--- src/rtl/proj_pkg.sv ---
// rtl/proj_pkg.sv - shared constants and types for the FM extender
package proj_pkg;

  localparam int FM_DATA_BITS              = 2;
  localparam int FM_EXTENDER_FRAG_LEN_BITS = 16;
  localparam int SIGNED_INDICE_LEN         = 8;
  localparam int FM_EXT_SHIFT              = 2;
  localparam int FM_EXT_MAX_MISMATCH       = 1;

  localparam int FRAG_SYMS  = FM_EXTENDER_FRAG_LEN_BITS / FM_DATA_BITS;
  localparam int SCORE_BITS = $clog2(FRAG_SYMS + 1);

  typedef enum logic [2:0] {SWAP, IDLE, SCAN, DRAIN, RESULT} ext_state_t;

  typedef logic [SCORE_BITS-1:0] score_t;

endpackage

--- src/rtl/proj_fm_mismatch_cnt.sv ---
// rtl/proj_fm_mismatch_cnt.sv - counts differing symbols between two fragments
module proj_fm_mismatch_cnt
  import proj_pkg::*;
#(
  parameter int DATA_BITS = FM_DATA_BITS,
  parameter int FRAG_LEN  = FM_EXTENDER_FRAG_LEN_BITS
) (
  input  logic [FRAG_LEN-1:0] frag_a,
  input  logic [FRAG_LEN-1:0] frag_b,
  output score_t              score
);

  localparam int N_SYMS = FRAG_LEN / DATA_BITS;

  always_comb begin
    score = '0;
    for (int i = 0; i < N_SYMS; i++) begin
      if (frag_a[i*DATA_BITS +: DATA_BITS] != frag_b[i*DATA_BITS +: DATA_BITS])
        score = score + score_t'(1);
    end
  end

endmodule

--- src/rtl/proj_fm_extender.sv ---
// rtl/proj_fm_extender.sv - sweeps the FM read window around a seed hit and reports the best shift
module proj_fm_extender
  import proj_pkg::*;
#(
  parameter int DATA_BITS         = proj_pkg::FM_DATA_BITS,
  parameter int FRAG_LEN          = proj_pkg::FM_EXTENDER_FRAG_LEN_BITS,
  parameter int SIGNED_INDICE_LEN = proj_pkg::SIGNED_INDICE_LEN,
  parameter int SHIFT             = proj_pkg::FM_EXT_SHIFT,
  parameter int MAX_MISMATCH      = proj_pkg::FM_EXT_MAX_MISMATCH
) (
  input  logic                                          in_clk,
  input  logic                                          in_rst,
  input  logic                                          hit_valid,
  output logic                                          hit_ready,
  input  logic signed [SIGNED_INDICE_LEN-1:0]           hit_pos,
  input  logic [FRAG_LEN-1:0]                           hit_query,
  input  logic                                          hit_last,
  input  logic                                          fm_wait,
  output logic                                          fm_chg_idx,
  output logic signed [SIGNED_INDICE_LEN-1:0]           fm_frag_idx,
  input  logic [FRAG_LEN-1:0]                           fm_rdata,
  output logic                                          res_valid,
  input  logic                                          res_ready,
  output logic signed [SIGNED_INDICE_LEN-1:0]           res_pos,
  output logic [$clog2(FRAG_LEN/DATA_BITS+1)-1:0]       res_score,
  output logic                                          res_found
);

  localparam int N_SYMS = FRAG_LEN / DATA_BITS;
  localparam int IW     = SIGNED_INDICE_LEN;

  typedef logic signed [IW-1:0] idx_t;

  localparam idx_t K_END = idx_t'(SHIFT + 1);

  ext_state_t          state, state_nxt;
  idx_t                pos_q, k_q, cap_idx, best_pos, nxt_pos;
  idx_t                base, koff, issue_idx;
  logic signed [IW:0]  sum;
  logic [FRAG_LEN-1:0] query_q, cap_data;
  logic                last_q, cap_valid;
  score_t              best_score, cur_score, nxt_score;

  proj_fm_mismatch_cnt #(
    .DATA_BITS (DATA_BITS),
    .FRAG_LEN  (FRAG_LEN)
  ) u_mismatch_cnt (
    .frag_a (cap_data),
    .frag_b (query_q),
    .score  (cur_score)
  );

  // The first offset is issued from the hit port directly, so SCAN starts with a valid index.
  always_comb begin
    base = (state == IDLE) ? hit_pos : pos_q;
    koff = (state == IDLE) ? idx_t'(-SHIFT) : k_q;
    sum  = {base[IW-1], base} + {koff[IW-1], koff};
    if (sum[IW] != sum[IW-1])
      issue_idx = sum[IW] ? {1'b1, {(IW-1){1'b0}}} : {1'b0, {(IW-1){1'b1}}};
    else
      issue_idx = sum[IW-1:0];
  end

  always_comb begin
    nxt_score = best_score;
    nxt_pos   = best_pos;
    if (cap_valid && (cur_score < best_score)) begin
      nxt_score = cur_score;
      nxt_pos   = cap_idx;
    end
  end

  always_comb begin
    state_nxt  = state;
    hit_ready  = 1'b0;
    fm_chg_idx = 1'b0;
    case (state)
      SWAP: begin
        if (fm_wait) begin
          fm_chg_idx = !in_rst;
          state_nxt  = IDLE;
        end
      end
      IDLE: begin
        hit_ready = 1'b1;
        if (hit_valid) state_nxt = SCAN;
      end
      SCAN:   if (k_q == K_END) state_nxt = DRAIN;
      DRAIN:  state_nxt = RESULT;
      RESULT: if (res_ready) state_nxt = last_q ? SWAP : IDLE;
      default: state_nxt = SWAP;
    endcase
  end

  always_ff @(posedge in_clk) begin
    if (in_rst) begin
      state       <= SWAP;
      pos_q       <= '0;
      k_q         <= '0;
      query_q     <= '0;
      last_q      <= 1'b0;
      cap_valid   <= 1'b0;
      cap_data    <= '0;
      cap_idx     <= '0;
      best_score  <= score_t'(N_SYMS);
      best_pos    <= '0;
      fm_frag_idx <= '0;
      res_valid   <= 1'b0;
      res_pos     <= '0;
      res_score   <= '0;
      res_found   <= 1'b0;
    end else begin
      state     <= state_nxt;
      cap_valid <= (state == SCAN);
      if (state == SCAN) begin
        cap_data <= fm_rdata;
        cap_idx  <= fm_frag_idx;
      end
      if (cap_valid) begin
        best_score <= nxt_score;
        best_pos   <= nxt_pos;
      end
      case (state)
        IDLE: begin
          if (hit_valid) begin
            pos_q       <= hit_pos;
            query_q     <= hit_query;
            last_q      <= hit_last;
            k_q         <= idx_t'(1 - SHIFT);
            fm_frag_idx <= issue_idx;
            best_score  <= score_t'(N_SYMS);
            best_pos    <= '0;
          end
        end
        SCAN: begin
          if (k_q != K_END) begin
            fm_frag_idx <= issue_idx;
            k_q         <= k_q + idx_t'(1);
          end
        end
        DRAIN: begin
          res_valid <= 1'b1;
          res_pos   <= nxt_pos;
          res_score <= nxt_score;
          res_found <= (nxt_score <= score_t'(MAX_MISMATCH));
        end
        RESULT: if (res_ready) res_valid <= 1'b0;
        default: ;
      endcase
    end
  end

endmodule
--- config.mk ---
export PLATFORM = asap7
export DESIGN_NAME = proj_fm_extender
export DESIGN_NICKNAME = d
export VERILOG_FILES = /design/src/rtl/proj_pkg.sv /design/src/rtl/proj_fm_mismatch_cnt.sv /design/src/rtl/proj_fm_extender.sv
export SDC_FILE = /design/constraint.sdc
export NUM_CORES = 1
export LEC_CHECK = 0
export ABC_AREA = 1
export BUFFER_PORTS_ARGS = -buffer_cell BUFx4_ASAP7_75t_R
export CAP_MARGIN = 20
export CORE_ASPECT_RATIO = 1.25
export CORE_UTILIZATION = 60
export CORNER = WC
export CTS_CLUSTER_SIZE = 12
export DETAILED_ROUTE_END_ITERATION = 10
export PLACE_DENSITY_LB_ADDON = 0.05
export SLEW_MARGIN = 0
export SYNTH_ARGS = -nofsm -noshare
export SYNTH_HDL_FRONTEND = slang
export SYNTH_SLANG_ARGS = --single-unit
--- constraint.sdc ---
# times in ps, capacitances in fF
create_clock -name in_clk -period 1489 [get_ports in_clk]
set_input_delay 223.35 -clock in_clk [delete_from_list [all_inputs] [get_ports in_clk]]
set_output_delay 223.35 -clock in_clk [all_outputs]
set_load 1 [all_outputs]
--- asap7_excerpts/config.mk ---
# Excerpt of asap7/config.mk
# A value set with ?= is a default, which the design's own settings replace.
export DONT_USE_CELLS          = *x1p*_ASAP7* *xp*_ASAP7*
export DONT_USE_CELLS          += SDF* ICG*
export IO_PLACER_H             ?= M4
export IO_PLACER_V             ?= M5
export MIN_ROUTING_LAYER       ?= M2
export MIN_CLK_ROUTING_LAYER   ?= M4
export MAX_ROUTING_LAYER       ?= M7
--- asap7_excerpts/tech.lef ---
# Excerpt of asap7/lef/asap7_tech_1x_201209.lef
LAYER M2
  TYPE ROUTING ;
  DIRECTION HORIZONTAL ;
  WIDTH 0.018 ;
  PITCH 0.045 0.036 ;
END M2
LAYER M3
  TYPE ROUTING ;
  DIRECTION VERTICAL ;
  PITCH 0.036 ;
  WIDTH 0.018 ;
END M3
LAYER M4
  TYPE ROUTING ;
  DIRECTION HORIZONTAL ;
  PITCH 0.048 ;
  WIDTH 0.024 ;
END M4
LAYER M5
  TYPE ROUTING ;
  DIRECTION VERTICAL ;
  PITCH 0.048 ;
  WIDTH 0.024 ;
END M5
LAYER M6
  TYPE ROUTING ;
  DIRECTION HORIZONTAL ;
  PITCH 0.064 ;
  WIDTH 0.032 ;
END M6
LAYER M7
  TYPE ROUTING ;
  DIRECTION VERTICAL ;
  PITCH 0.064 ;
  WIDTH 0.032 ;
  TYPE ROUTING ;
  DIRECTION VERTICAL ;
END M7
# Excerpt of asap7/lef/asap7sc7p5t_28_R_1x_220121a.lef
SITE asap7sc7p5t
  CLASS CORE ;
  SIZE 0.054 BY 0.270 ;
END asap7sc7p5t
--- asap7_excerpts/setRC.tcl ---
# Excerpt of asap7/setRC.tcl
# Resistance in kohm and capacitance in fF, per um of wire. Final timing uses extracted values instead.
set_layer_rc -layer M2 -resistance 4.62311E-02 -capacitance 1.84542E-01
set_layer_rc -layer M3 -resistance 3.63251E-02 -capacitance 1.53955E-01
set_layer_rc -layer M4 -resistance 2.03083E-02 -capacitance 1.89434E-01
set_layer_rc -layer M5 -resistance 1.93005E-02 -capacitance 1.71593E-01
set_layer_rc -layer M6 -resistance 1.18619E-02 -capacitance 1.76146E-01
set_layer_rc -layer M7 -resistance 1.25311E-02 -capacitance 1.47030E-01
set_wire_rc -signal -resistance 3.23151E-02 -capacitance 1.73323E-01
set_wire_rc -clock -resistance 5.13971E-02 -capacitance 1.44549E-01
--- asap7_excerpts/cells.lib ---
/* An excerpt, not the whole library; the values are those that the flow read. It holds, for a
   selection of cell families, the type with the most instances after synthesis. Some cells of the
   worst setup path after layout are included. Delay tables are given for some arcs of that path,
   cut to the rows and columns near its slews and loads. Where several tables fit an arc's edges,
   the slowest sets its delay; tables that set no delay on this path are left out. All files have
   the units and conditions of the first. Everything else is left out. */
/* asap7/lib/NLDM/asap7sc7p5t_AO_RVT_SS_nldm_211120.lib.gz */
library (asap7sc7p5t_AO_RVT_SS_nldm_211120) {
  delay_model : table_lookup;
  capacitive_load_unit (1,ff);
  leakage_power_unit : "1pW";
  time_unit : "1ps";
  voltage_unit : "1V";
  input_threshold_pct_fall : 50;
  input_threshold_pct_rise : 50;
  nom_temperature : 100;
  nom_voltage : 0.63;
  output_threshold_pct_fall : 50;
  output_threshold_pct_rise : 50;
  slew_lower_threshold_pct_fall : 10;
  slew_lower_threshold_pct_rise : 10;
  slew_upper_threshold_pct_fall : 90;
  slew_upper_threshold_pct_rise : 90;
  operating_conditions (PVT_0P63V_100C) {
    process : 1;
    temperature : 100;
    voltage : 0.63;
  }
  lu_table_template (delay_template_7x7_x1) {
    variable_1 : input_net_transition;
    variable_2 : total_output_net_capacitance;
  }
  cell (AOI21x1_ASAP7_75t_R) {
    area : 0.11664;
    leakage_power () {
      value : 1808.77;
    }
    pin (Y) {
      direction : output;
      function : "(!A1 * !B) + (!A2 * !B)";
      timing () {
        related_pin : "A1";
        timing_sense : negative_unate;
        timing_type : combinational;
        cell_fall (delay_template_7x7_x1) {
          index_1 ("10, 20, 40, 80");
          index_2 ("1.44, 2.88");
          values ( \
            "15.9026, 22.3608", \
            "19.2885, 25.5205", \
            "25.3524, 32.6028", \
            "33.7085, 43.4918" \
          );
        }
      }
    }
    pin (A1) {
      direction : input;
      capacitance : 1.02945;
    }
    pin (A2) {
      direction : input;
      capacitance : 0.885352;
    }
    pin (B) {
      direction : input;
      capacitance : 1.06635;
    }
  }
}
/* asap7/lib/NLDM/asap7sc7p5t_INVBUF_RVT_SS_nldm_220122.lib.gz */
library (asap7sc7p5t_INVBUF_RVT_SS_nldm_211120) {
  cell (INVx1_ASAP7_75t_R) {
    area : 0.04374;
    leakage_power () {
      value : 707.158;
    }
    pin (Y) {
      direction : output;
      function : "!A";
    }
    pin (A) {
      direction : input;
      capacitance : 0.578766;
    }
  }
}
/* asap7/lib/NLDM/asap7sc7p5t_SEQ_RVT_SS_nldm_220123.lib */
library (asap7sc7p5t_SEQ_RVT_SS_nldm_220123) {
  cell (DFFHQNx1_ASAP7_75t_R) {
    area : 0.2916;
    leakage_power () {
      value : 3148.24;
    }
    pin (QN) {
      direction : output;
      function : "IQN";
    }
    pin (CLK) {
      direction : input;
      capacitance : 0.446638;
    }
    pin (D) {
      direction : input;
      capacitance : 0.524726;
    }
    ff (IQN,IQNN) {
      clocked_on : "CLK";
      next_state : "!D";
    }
  }
}
/* asap7/lib/NLDM/asap7sc7p5t_SIMPLE_RVT_SS_nldm_211120.lib.gz */
library (asap7sc7p5t_SIMPLE_RVT_SS_nldm_211120) {
  lu_table_template (delay_template_7x7_x1) {
    variable_1 : input_net_transition;
    variable_2 : total_output_net_capacitance;
  }
  cell (AND2x2_ASAP7_75t_R) {
    area : 0.08748;
    pin (Y) {
      direction : output;
      function : "(A * B)";
      timing () {
        related_pin : "B";
        timing_sense : positive_unate;
        timing_type : combinational;
        cell_rise (delay_template_7x7_x1) {
          index_1 ("160, 320");
          index_2 ("5.76, 11.52");
          values ( \
            "77.093, 96.362", \
            "94.6544, 113.627" \
          );
        }
      }
    }
    pin (A) {
      direction : input;
      capacitance : 0.447496;
    }
    pin (B) {
      direction : input;
      capacitance : 0.490388;
    }
  }
  cell (NOR2x1_ASAP7_75t_R) {
    area : 0.08748;
    pin (Y) {
      direction : output;
      function : "(!A * !B)";
      timing () {
        related_pin : "A";
        timing_sense : negative_unate;
        timing_type : combinational;
        cell_fall (delay_template_7x7_x1) {
          index_1 ("5, 10, 20, 40, 80");
          index_2 ("1.44, 2.88, 5.76, 11.52");
          values ( \
            "15.6286, 22.8026, 36.8278, 64.767", \
            "17.4208, 24.5666, 38.6405, 66.4963", \
            "21.118, 28.2535, 42.3532, 70.3399", \
            "28.3449, 35.9602, 49.8647, 77.89", \
            "38.8807, 49.1963, 65.5221, 93.3472" \
          );
        }
      }
    }
    pin (A) {
      direction : input;
      capacitance : 0.940205;
    }
    pin (B) {
      direction : input;
      capacitance : 0.955654;
    }
  }
  cell (XOR2x2_ASAP7_75t_R) {
    area : 0.16038;
    pin (Y) {
      direction : output;
      function : "(A * !B) + (!A * B)";
      timing () {
        related_pin : "A";
        timing_sense : negative_unate;
        timing_type : combinational;
        when : "B";
        cell_rise (delay_template_7x7_x1) {
          index_1 ("40, 80, 160");
          index_2 ("1.44, 2.88");
          values ( \
            "58.6494, 64.6361", \
            "67.591, 73.5733", \
            "80.065, 86.0556" \
          );
        }
      }
    }
    pin (A) {
      direction : input;
      capacitance : 0.847255;
    }
    pin (B) {
      direction : input;
      capacitance : 0.901156;
    }
  }
}
==> After elaboration in Yosys (flattened, before gate mapping) <==
Index checks and enable logic that the tools add are counted.
{ "classes": {"n_lt_le_gt_ge": 2, "n_eq_ne": 20, "addsub": 9, "reduce_logical": 9, "n_mux": 37} }
{ "ops": {"columns": ["op", "count"], "rows": [
  ["two-way mux 8 bit", 12],
  ["two-way mux 4 bit", 11],
  ["one-hot mux 8 bit (2 select lines)", 2],
  ["adder 4 x 1 -> 4 bit (second input constant)", 6],
  ["inequality test 2 bit", 8],
  ["one-hot mux 3 bit (5 select lines)", 1],
  ["two-way mux 3 bit", 4],
  ["adder 8 x 8 -> 9 bit", 1],
  ["adder 8 x 2 -> 8 bit (second input constant)", 1],
  ["equality test 8 x 3 -> 1 bit (second input constant)", 1],
  ["inequality test 2 bit (second input constant)", 4],
  ["inequality test 8 x 3 -> 1 bit (second input constant)", 1],
  ["equality test 3 x 2 -> 1 bit (second input constant)", 2],
  ["two-way mux 1 bit", 6],
  ["<= comparator 4 x 1 -> 1 bit (second input constant)", 1],
  ["< comparator 4 bit", 1],
  ["AND reduction 2 bit", 2],
  ["AND reduction 4 bit", 1],
  ["nonzero test 2 bit", 2],
  ["equality test 3 x 1 -> 1 bit (second input constant)", 1],
  ["equality test 3 bit (second input constant)", 1],
  ["logical NOT 3 bit", 1],
  ["AND reduction 3 bit", 1],
  ["adder 1 x 1 -> 2 bit (second input constant)", 1],
  ["other kinds (5)", 5]
]} }
{ "word_totals": {"word_cells": 92, "output_inout_bits": 24, "regBits": 95, "in_bits": 46} }

==> Longest topological paths before layout <==
{ "logic_depth": {"ltp_word": 22, "mapped_depth": 18, "mapped_depth_nobuf": 17} }

==> Modules after synthesis <==
A second synthesis with hierarchy kept.
{ "unflattened": {"cells_unflattened": 633, "area_unflattened_um2": 78.455} }
{ "modules_own_cells": {"columns": ["mod", "cells_each", "area_each_um2", "seq_area_each_um2", "n_inst"], "rows": [
  ["proj_fm_extender", 550, 68.701, 27.702, 1],
  ["proj_fm_mismatch_cnt", 83, 9.754, 0.000, 1]
]} }

==> Worst setup path after synthesis <==
OpenSTA, ideal clock, no wires.
{ "synth_path": {"path_type": "flip-flop to flip-flop", "from": "register query_q[3]", "to": "register res_pos[0]", "setup_slack_ps": 579.0, "period_less_slack_ps": 910.0, "setup_time_ps": 29.9, "required_time_ps": 1459.1, "path_buffers": 1, "path_stages_with_launch": 17, "arrival_ps": 880.0, "path_cell_list": "DFFHQNx1 XOR2x2 NOR2x1 FAx1 FAx1 FAx1 OAI21x1 NOR2x1 INVx2 NOR2x1 NAND2x1 AOI21x1 NAND2x1 AND2x2 BUFx3 AOI21x1 AOI21x1"} }
{ "synth_between": {"elab_chain_cells": 17} }
{ "synth_lines": {"columns": ["item", "line_no", "source"], "rows": [
  ["from (decl)", "proj_fm_extender.sv:40", "logic [FRAG_LEN-1:0] query_q, cap_data;"],
  ["from (signal assigned)", "proj_fm_extender.sv:127", "query_q <= hit_query;"],
  ["inequality test 2 bit (*)", "proj_fm_mismatch_cnt.sv:18", "if (frag_a[i*DATA_BITS +: DATA_BITS] != frag_b[i*DATA_BITS +: DATA_BITS])"],
  ["two-way mux 4 bit (*)", "proj_fm_mismatch_cnt.sv:18", null],
  ["adder 4 x 1 -> 4 bit", "proj_fm_mismatch_cnt.sv:19", "score = score + score_t'(1);"],
  ["two-way mux 4 bit (*)", "proj_fm_mismatch_cnt.sv:18", null],
  ["adder 4 x 1 -> 4 bit", "proj_fm_mismatch_cnt.sv:19", null],
  ["two-way mux 4 bit (*)", "proj_fm_mismatch_cnt.sv:18", null],
  ["adder 4 x 1 -> 4 bit", "proj_fm_mismatch_cnt.sv:19", null],
  ["two-way mux 4 bit (*)", "proj_fm_mismatch_cnt.sv:18", null],
  ["adder 4 x 1 -> 4 bit", "proj_fm_mismatch_cnt.sv:19", null],
  ["two-way mux 4 bit (*)", "proj_fm_mismatch_cnt.sv:18", null],
  ["adder 4 x 1 -> 4 bit", "proj_fm_mismatch_cnt.sv:19", null],
  ["two-way mux 4 bit (*)", "proj_fm_mismatch_cnt.sv:18", null],
  ["adder 4 x 1 -> 4 bit", "proj_fm_mismatch_cnt.sv:19", null],
  ["two-way mux 4 bit (*)", "proj_fm_mismatch_cnt.sv:18", null],
  ["< comparator 4 bit (*)", "proj_fm_extender.sv:67", "if (cap_valid && (cur_score < best_score)) begin"],
  ["logical AND 1 bit (*)", "proj_fm_extender.sv:67", null],
  ["two-way mux 8 bit (*)", "proj_fm_extender.sv:67", null],
  ["to (signal assigned)", "proj_fm_extender.sv:143", "res_pos <= nxt_pos;"],
  ["to (decl)", "proj_fm_extender.sv:24", "output logic signed [SIGNED_INDICE_LEN-1:0] res_pos,"]
]} }
Mark *: on every way between the ends. The rest lies on a longest branch, timed or not.
A chain may end at the register's enable or synchronous reset.

==> Worst setup path in the final report <==
{ "layout_path": {"from": "register cap_data[3]", "to": "register res_pos[6]"} }
{ "layout_between": {"elab_chain_cells": 17} }
{ "layout_lines": {"columns": ["item", "line_no", "source"], "rows": [
  ["from (decl)", "proj_fm_extender.sv:40", null],
  ["from (signal assigned)", "proj_fm_extender.sv:116", "cap_data <= fm_rdata;"],
  ["inequality test 2 bit (*)", "proj_fm_mismatch_cnt.sv:18", null],
  ["two-way mux 4 bit (*)", "proj_fm_mismatch_cnt.sv:18", null],
  ["adder 4 x 1 -> 4 bit", "proj_fm_mismatch_cnt.sv:19", null],
  ["two-way mux 4 bit (*)", "proj_fm_mismatch_cnt.sv:18", null],
  ["adder 4 x 1 -> 4 bit", "proj_fm_mismatch_cnt.sv:19", null],
  ["two-way mux 4 bit (*)", "proj_fm_mismatch_cnt.sv:18", null],
  ["adder 4 x 1 -> 4 bit", "proj_fm_mismatch_cnt.sv:19", null],
  ["two-way mux 4 bit (*)", "proj_fm_mismatch_cnt.sv:18", null],
  ["adder 4 x 1 -> 4 bit", "proj_fm_mismatch_cnt.sv:19", null],
  ["two-way mux 4 bit (*)", "proj_fm_mismatch_cnt.sv:18", null],
  ["adder 4 x 1 -> 4 bit", "proj_fm_mismatch_cnt.sv:19", null],
  ["two-way mux 4 bit (*)", "proj_fm_mismatch_cnt.sv:18", null],
  ["adder 4 x 1 -> 4 bit", "proj_fm_mismatch_cnt.sv:19", null],
  ["two-way mux 4 bit (*)", "proj_fm_mismatch_cnt.sv:18", null],
  ["< comparator 4 bit (*)", "proj_fm_extender.sv:67", null],
  ["logical AND 1 bit (*)", "proj_fm_extender.sv:67", null],
  ["two-way mux 8 bit (*)", "proj_fm_extender.sv:67", null]
]} }
Marks and branches as above.

==> Use of the excerpt's cells after synthesis <==
{ "synth_cells_by_type": {"columns": ["cell_type", "count", "area_um2"], "rows": [
  ["DFFHQNx1", 95, 27.702],
  ["INVx1", 80, 3.499],
  ["AOI21x1", 63, 7.348],
  ["NOR2x1", 37, 3.237],
  ["XOR2x2", 25, 4.010],
  ["AND2x2", 8, 0.700],
  ["types not in the excerpt (26)", 298, 29.452],
  ["total", 606, 75.947]
]} }

==> Cell delays on the worst setup path of the routed design <==
With extracted wires. A load is pins plus wire; the timer also models wire resistance, so a delay can differ from the table's value at that load.
{ "layout_path_start": {"path_type": "flip-flop to flip-flop", "launch_clk_at_ps": 93.9} }
{ "layout_path_arcs": {"columns": ["cell_type", "arc", "edges", "wire_delay_in_ps", "input_slew_ps", "fanout", "load_cap_fF", "cell_delay_ps", "out_arrival_ps"], "rows": [
  ["DFFHQNx1", "CLK -> QN", "rise -> fall", 0.0, 40.0, 2, 2.19, 96.2, 190.1],
  ["XOR2x2", "A -> Y", "fall -> rise", 0.2, 48.8, 1, 0.96, 58.6, 248.9],
  ["NOR2x1", "A -> Y", "rise -> fall", 0.1, 16.7, 1, 1.92, 22.2, 271.2],
  ["FAx1", "B -> SN", "fall -> fall", 0.1, 27.6, 1, 2.44, 114.6, 386.0],
  ["FAx1", "B -> SN", "fall -> fall", 0.5, 120.3, 3, 3.58, 177.8, 564.3],
  ["FAx1", "B -> SN", "fall -> fall", 0.2, 171.7, 2, 2.20, 149.3, 713.7],
  ["OAI21x1", "B -> Y", "fall -> rise", 0.2, 114.8, 2, 1.89, 35.6, 749.5],
  ["NOR2x1", "A -> Y", "rise -> fall", 0.1, 45.8, 3, 3.05, 38.6, 788.3],
  ["INVx2", "A -> Y", "fall -> rise", 0.2, 43.6, 3, 2.90, 26.8, 815.3],
  ["NOR2x1", "A -> Y", "rise -> fall", 0.2, 31.4, 3, 3.24, 34.3, 849.8],
  ["NAND2x1", "B -> Y", "fall -> rise", 0.3, 45.9, 1, 1.09, 27.6, 877.7],
  ["AOI21x1", "A1 -> Y", "rise -> fall", 0.1, 31.0, 2, 1.87, 24.6, 902.4],
  ["NAND2x1", "A -> Y", "fall -> rise", 0.1, 28.7, 12, 11.73, 93.9, 996.5],
  ["AND2x2", "B -> Y", "rise -> rise", 0.8, 184.5, 10, 10.59, 95.5, 1092.7],
  ["AOI21x1", "A2 -> Y", "rise -> fall", 0.9, 88.3, 2, 2.04, 34.0, 1127.7],
  ["AOI21x1", "A2 -> Y", "fall -> rise", 0.1, 38.8, 1, 0.57, 21.4, 1149.2]
]} }
{ "layout_path_end": {"arrival_ps": 1149.3, "required_time_ps": 1557.0, "setup_slack_ps": 407.7} }

==> results summary <==
The largest fanout on the critical path is 12. The share of post-route cells with drive strength above 1 came out at 0.344. Dividing the detail-routed wire length by the instance count gives 1.70 um. The detailed router put a total of 475 um of wire on M2.

For this run, the number of Yosys warnings is 1. The cell with the most instances after synthesis is DFFHQNx1_ASAP7_75t_R. Data on the critical path arrives at its endpoint at 1149 ps. The amount of wire on M3 after detailed routing is 615 um. The startpoint type of the worst setup path is a register.

The critical path ends at res_pos[6]$_SDFFE_PP0P_. The root buffer cell is BUFx4_ASAP7_75t_R. The count of H-tree levels built during CTS is 3. The final worst clock skew came out at 6.68 ps. The number of nets in the final layout is 677. The final number of max-transition violations was 0. In the post-synthesis netlist, the biggest area contributors are DFFHQNx1_ASAP7_75t_R (36%), AOI21x1_ASAP7_75t_R (9.7%), NAND2x1_ASAP7_75t_R (6.7%).

The critical path starts at cap_data[3]$_SDFFE_PP0P_. Routability-driven placement finished with a final weighted congestion of 0.539. The required time of the worst setup path came out at 1557 ps. The worst hold path belongs to the class register to register. For this run, the total global-route usage over all layers was measured as 0.0902.

The critical path capture point type is a register. The die span in x came out at 12.1 um. Input and output buffers added on the ports amount to 69. The class of the most critical setup path is register to register.

Derived from the worst setup path, the maximum achievable clock frequency is 925 MHz. Dividing the final minimum period by the clock period gives 0.726. The top-level port count came out at 70. The number of vias per cell after detailed routing came out at 6.62. The number of global-route vias before repair was 4614. The insertion delay to the later sink of the worst-skew pair is 94 ps. The post-synthesis sequential element count came out at 95. For the pin with the worst max-slew slack, the measured transition is 246 ps. The number of clock buffers inserted by TritonCTS came out at 9. The commonest cells after synthesis are DFFHQNx1_ASAP7_75t_R (95), INVx1_ASAP7_75t_R (80), AOI21x1_ASAP7_75t_R (63), BUFx2_ASAP7_75t_R (58), NAND2x1_ASAP7_75t_R (58). Measured in cells, the most critical reg-to-reg path has a length of 15. The buffers inserted during post-CTS setup optimization is 0. The setup TNS after final layout came out at 0 ps. The worst register-to-register path begins at cap_data[3]$_SDFFE_PP0P_. The first-pass iteration count of the detailed router is 3. The clock net in this run drives a total of 95 sinks. Setup repair after global routing left no endpoint under its margin.

The starting utilization of the core area is 0.612. The gate count of the mapped netlist is 606. Summed over all instances, the cell type with the most area after synthesis is DFFHQNx1_ASAP7_75t_R. The half-perimeter wire length after placement came out at 923 um. The reg-to-reg critical path endpoint is res_pos[6]$_SDFFE_PP0P_. The region available for standard cell placement spans 124 um2. Synthesis instantiated 32 different standard cells from the library. The worst slew slack as a fraction of its limit is 0.232. The number of rows in the core area came out at 46. The synthesized area per cell came out at 0.125 um2. The reg2reg setup slack came out at 408 ps.

The DRC violations left is 0. The overflow left after global routing is 0. The via count is 4785.

The clock transition at the registers of the reported paths is 40 ps. The worst-case clock buffer depth came out at 2. The floorplan step defined a die boundary enclosing 176 um2. The slowest stage of the critical path is the FAx1_ASAP7_75t_R cell. The signal on the critical path passes through XOR2x2 > NOR2x1 > FAx1 > FAx1 > FAx1 > OAI21x1 > NOR2x1 > INVx2 > NOR2x1 > NAND2x1 > AOI21x1 > NAND2x1 > AND2x2 > AOI21x1 > AOI21x1. The most used flip-flop cell after synthesis is DFFHQNx1_ASAP7_75t_R. The number of routed nets with antenna violations is 0. The number of endpoints failing setup at the final stage came out at 0. The final critical delay including setup and external delays came out at 1081 ps. The cell area that synthesis handed to floorplanning was 75.9 um2. The number of DRC markers in iteration 0 is 103. TritonCTS built the clock tree. The diode insertion count for antenna repair came out at 0. For this run, the register share of the synthesized area comes to 0.365. The largest net degree at the start of global routing came out at 46. The peak per-stage delay on the critical path is 178 ps.

The total wire length is 1230 um. The first global-routing pass estimated 2100 um of wire. The tool flagged a number of max-cap violations equal to 0. From synthesis to final layout, the design area changed by 9.33%.

The async set-or-reset flop fraction in the synthesized netlist is 0. In this run, post-CTS hold repair placed 0 buffers. The run finished with clean final reports. Wire segments on M4 add up to 97 um in the final route. The total nets after synthesis is 655. Of the post-synthesis cell area, the dominant cell type holds 0.365.

The count of final hold-check violations is 0. The overall die height came out at 14.6 um. The post-cts repair resize count came out at 0.
==> how the worst min path moves through the flow <==
stage | start | endpoint | slack, ps | depth (start not counted)
6_report | pos_q[6]$_SDFFE_PP0P_ | pos_q[6]$_SDFFE_PP0P_ | 82 | 1
5_1_grt | pos_q[6]$_SDFFE_PP0P_ | pos_q[6]$_SDFFE_PP0P_ | 85 | 1
4_1_cts | pos_q[6]$_SDFFE_PP0P_ | pos_q[6]$_SDFFE_PP0P_ | 83 | 1
3_5_place_dp | pos_q[6]$_SDFFE_PP0P_ | pos_q[6]$_SDFFE_PP0P_ | 83 | 1
3_3_place_gp | pos_q[6]$_SDFFE_PP0P_ | pos_q[6]$_SDFFE_PP0P_ | 81 | 1
2_1_floorplan | pos_q[6]$_SDFFE_PP0P_ | pos_q[6]$_SDFFE_PP0P_ | 79 | 1
==> flip-flops by register name (all words and copies together), names as in the netlist, 8 cells and up <==
| register | cells |
|---|---|
| fm_frag_idx | 8 |
| k_q | 8 |
| res_pos | 8 |
| pos_q | 8 |
| cap_data | 16 |
| best_pos | 8 |
| cap_idx | 8 |
| query_q | 16 |
==> worst max-delay path, delay by kind of cell (launching register included) <==
family                   cells  cell delay [ps]
adder cells (fa/ha/maj)      3              442
AND/OR/NAND/NOR              6              312
AO/OA/AOI/OAI                4              116
flip-flops                   1               96
XOR/XNOR                     1               59
buffers and inverters        1               27
==> layer usage <==
layer	vias to the layer above	track usage	part of all wire
M1	1971	-	-
M2	2535	0.196	0.39
M3	236	0.183	0.50
M4	43	0.0264	0.079
M5	0	0.0340	0.035
M6	0	0	0
M7	-	0	0
==> cells by family (layout without fill, tap and decap cells) <==
kind of cell    count (synthesis)  in the layout  synth area share
compound gates                194            194             0.278
buf+inv                       146            171             0.112
simple gates                  133            133             0.163
flops                          95             95             0.365
xor+xnor                       34             34            0.0718
fa+ha+maj                       4              4           0.00979
==> cells in the final DEF, fill, tap and decap left out <==
cell	count
DFFHQNx1_ASAP7_75t_R	95
BUFx3_ASAP7_75t_R	1
INVx3_ASAP7_75t_R	2
AND3x1_ASAP7_75t_R	11
AOI211x1_ASAP7_75t_R	1
OA21x2_ASAP7_75t_R	39
OA211x2_ASAP7_75t_R	35
AND2x2_ASAP7_75t_R	8
NAND2x2_ASAP7_75t_R	3
BUFx2_ASAP7_75t_R	3
OR4x1_ASAP7_75t_R	1
FAx1_ASAP7_75t_R	3
BUFx4_ASAP7_75t_R	78
AOI22x1_ASAP7_75t_R	1
AOI21x1_ASAP7_75t_R	63
INVx2_ASAP7_75t_R	5
MAJx2_ASAP7_75t_R	1
INVx1_ASAP7_75t_R	79
BUFx10_ASAP7_75t_R	1
BUFx24_ASAP7_75t_R	1
OAI21x1_ASAP7_75t_R	18
NAND2x1_ASAP7_75t_R	58
AO21x2_ASAP7_75t_R	1
OAI22x1_ASAP7_75t_R	1
XNOR2x2_ASAP7_75t_R	9
AND4x1_ASAP7_75t_R	3
NOR2x1_ASAP7_75t_R	37
INVx5_ASAP7_75t_R	1
NAND3x1_ASAP7_75t_R	3
NAND3x2_ASAP7_75t_R	1
OR2x2_ASAP7_75t_R	1
OR3x1_ASAP7_75t_R	5
XOR2x2_ASAP7_75t_R	25
NOR2x2_ASAP7_75t_R	2
AO21x1_ASAP7_75t_R	35
==> per-stage QoR <==
| step | worst slack [ps] | hold WS, ps | instance area (um2) | util | cells |
|---|---|---|---|---|---|
| 2_1_floorplan | 579 | 79.0 | 75.9 | - | 606 |
| 3_3_place_gp | 421 | 80.8 | 81.3 | 0.655 | 709 |
| 3_5_place_dp | 401 | 82.7 | 81.3 | 0.655 | 709 |
| 4_1_cts | 392 | 82.6 | 83.0 | 0.669 | 723 |
| 5_1_grt | 349 | 84.9 | 83.0 | 0.669 | 723 |
| 6_report | 408 | 82.4 | 83.0 | 0.669 | 723 |
==> cell type report <==
cell class,count,area (um2)
tap,92,2.68
inverter,85,3.85
sequential,95,27.7
clock inverter,2,0.146
multi-input combinational,365,39.7
clock buffer,12,1.63
timing repair buffer,72,7.28
fill,688,41.0
Power is not shown: default switching activity piles up to over one toggle a cycle in this logic, so the estimate is an artifact.
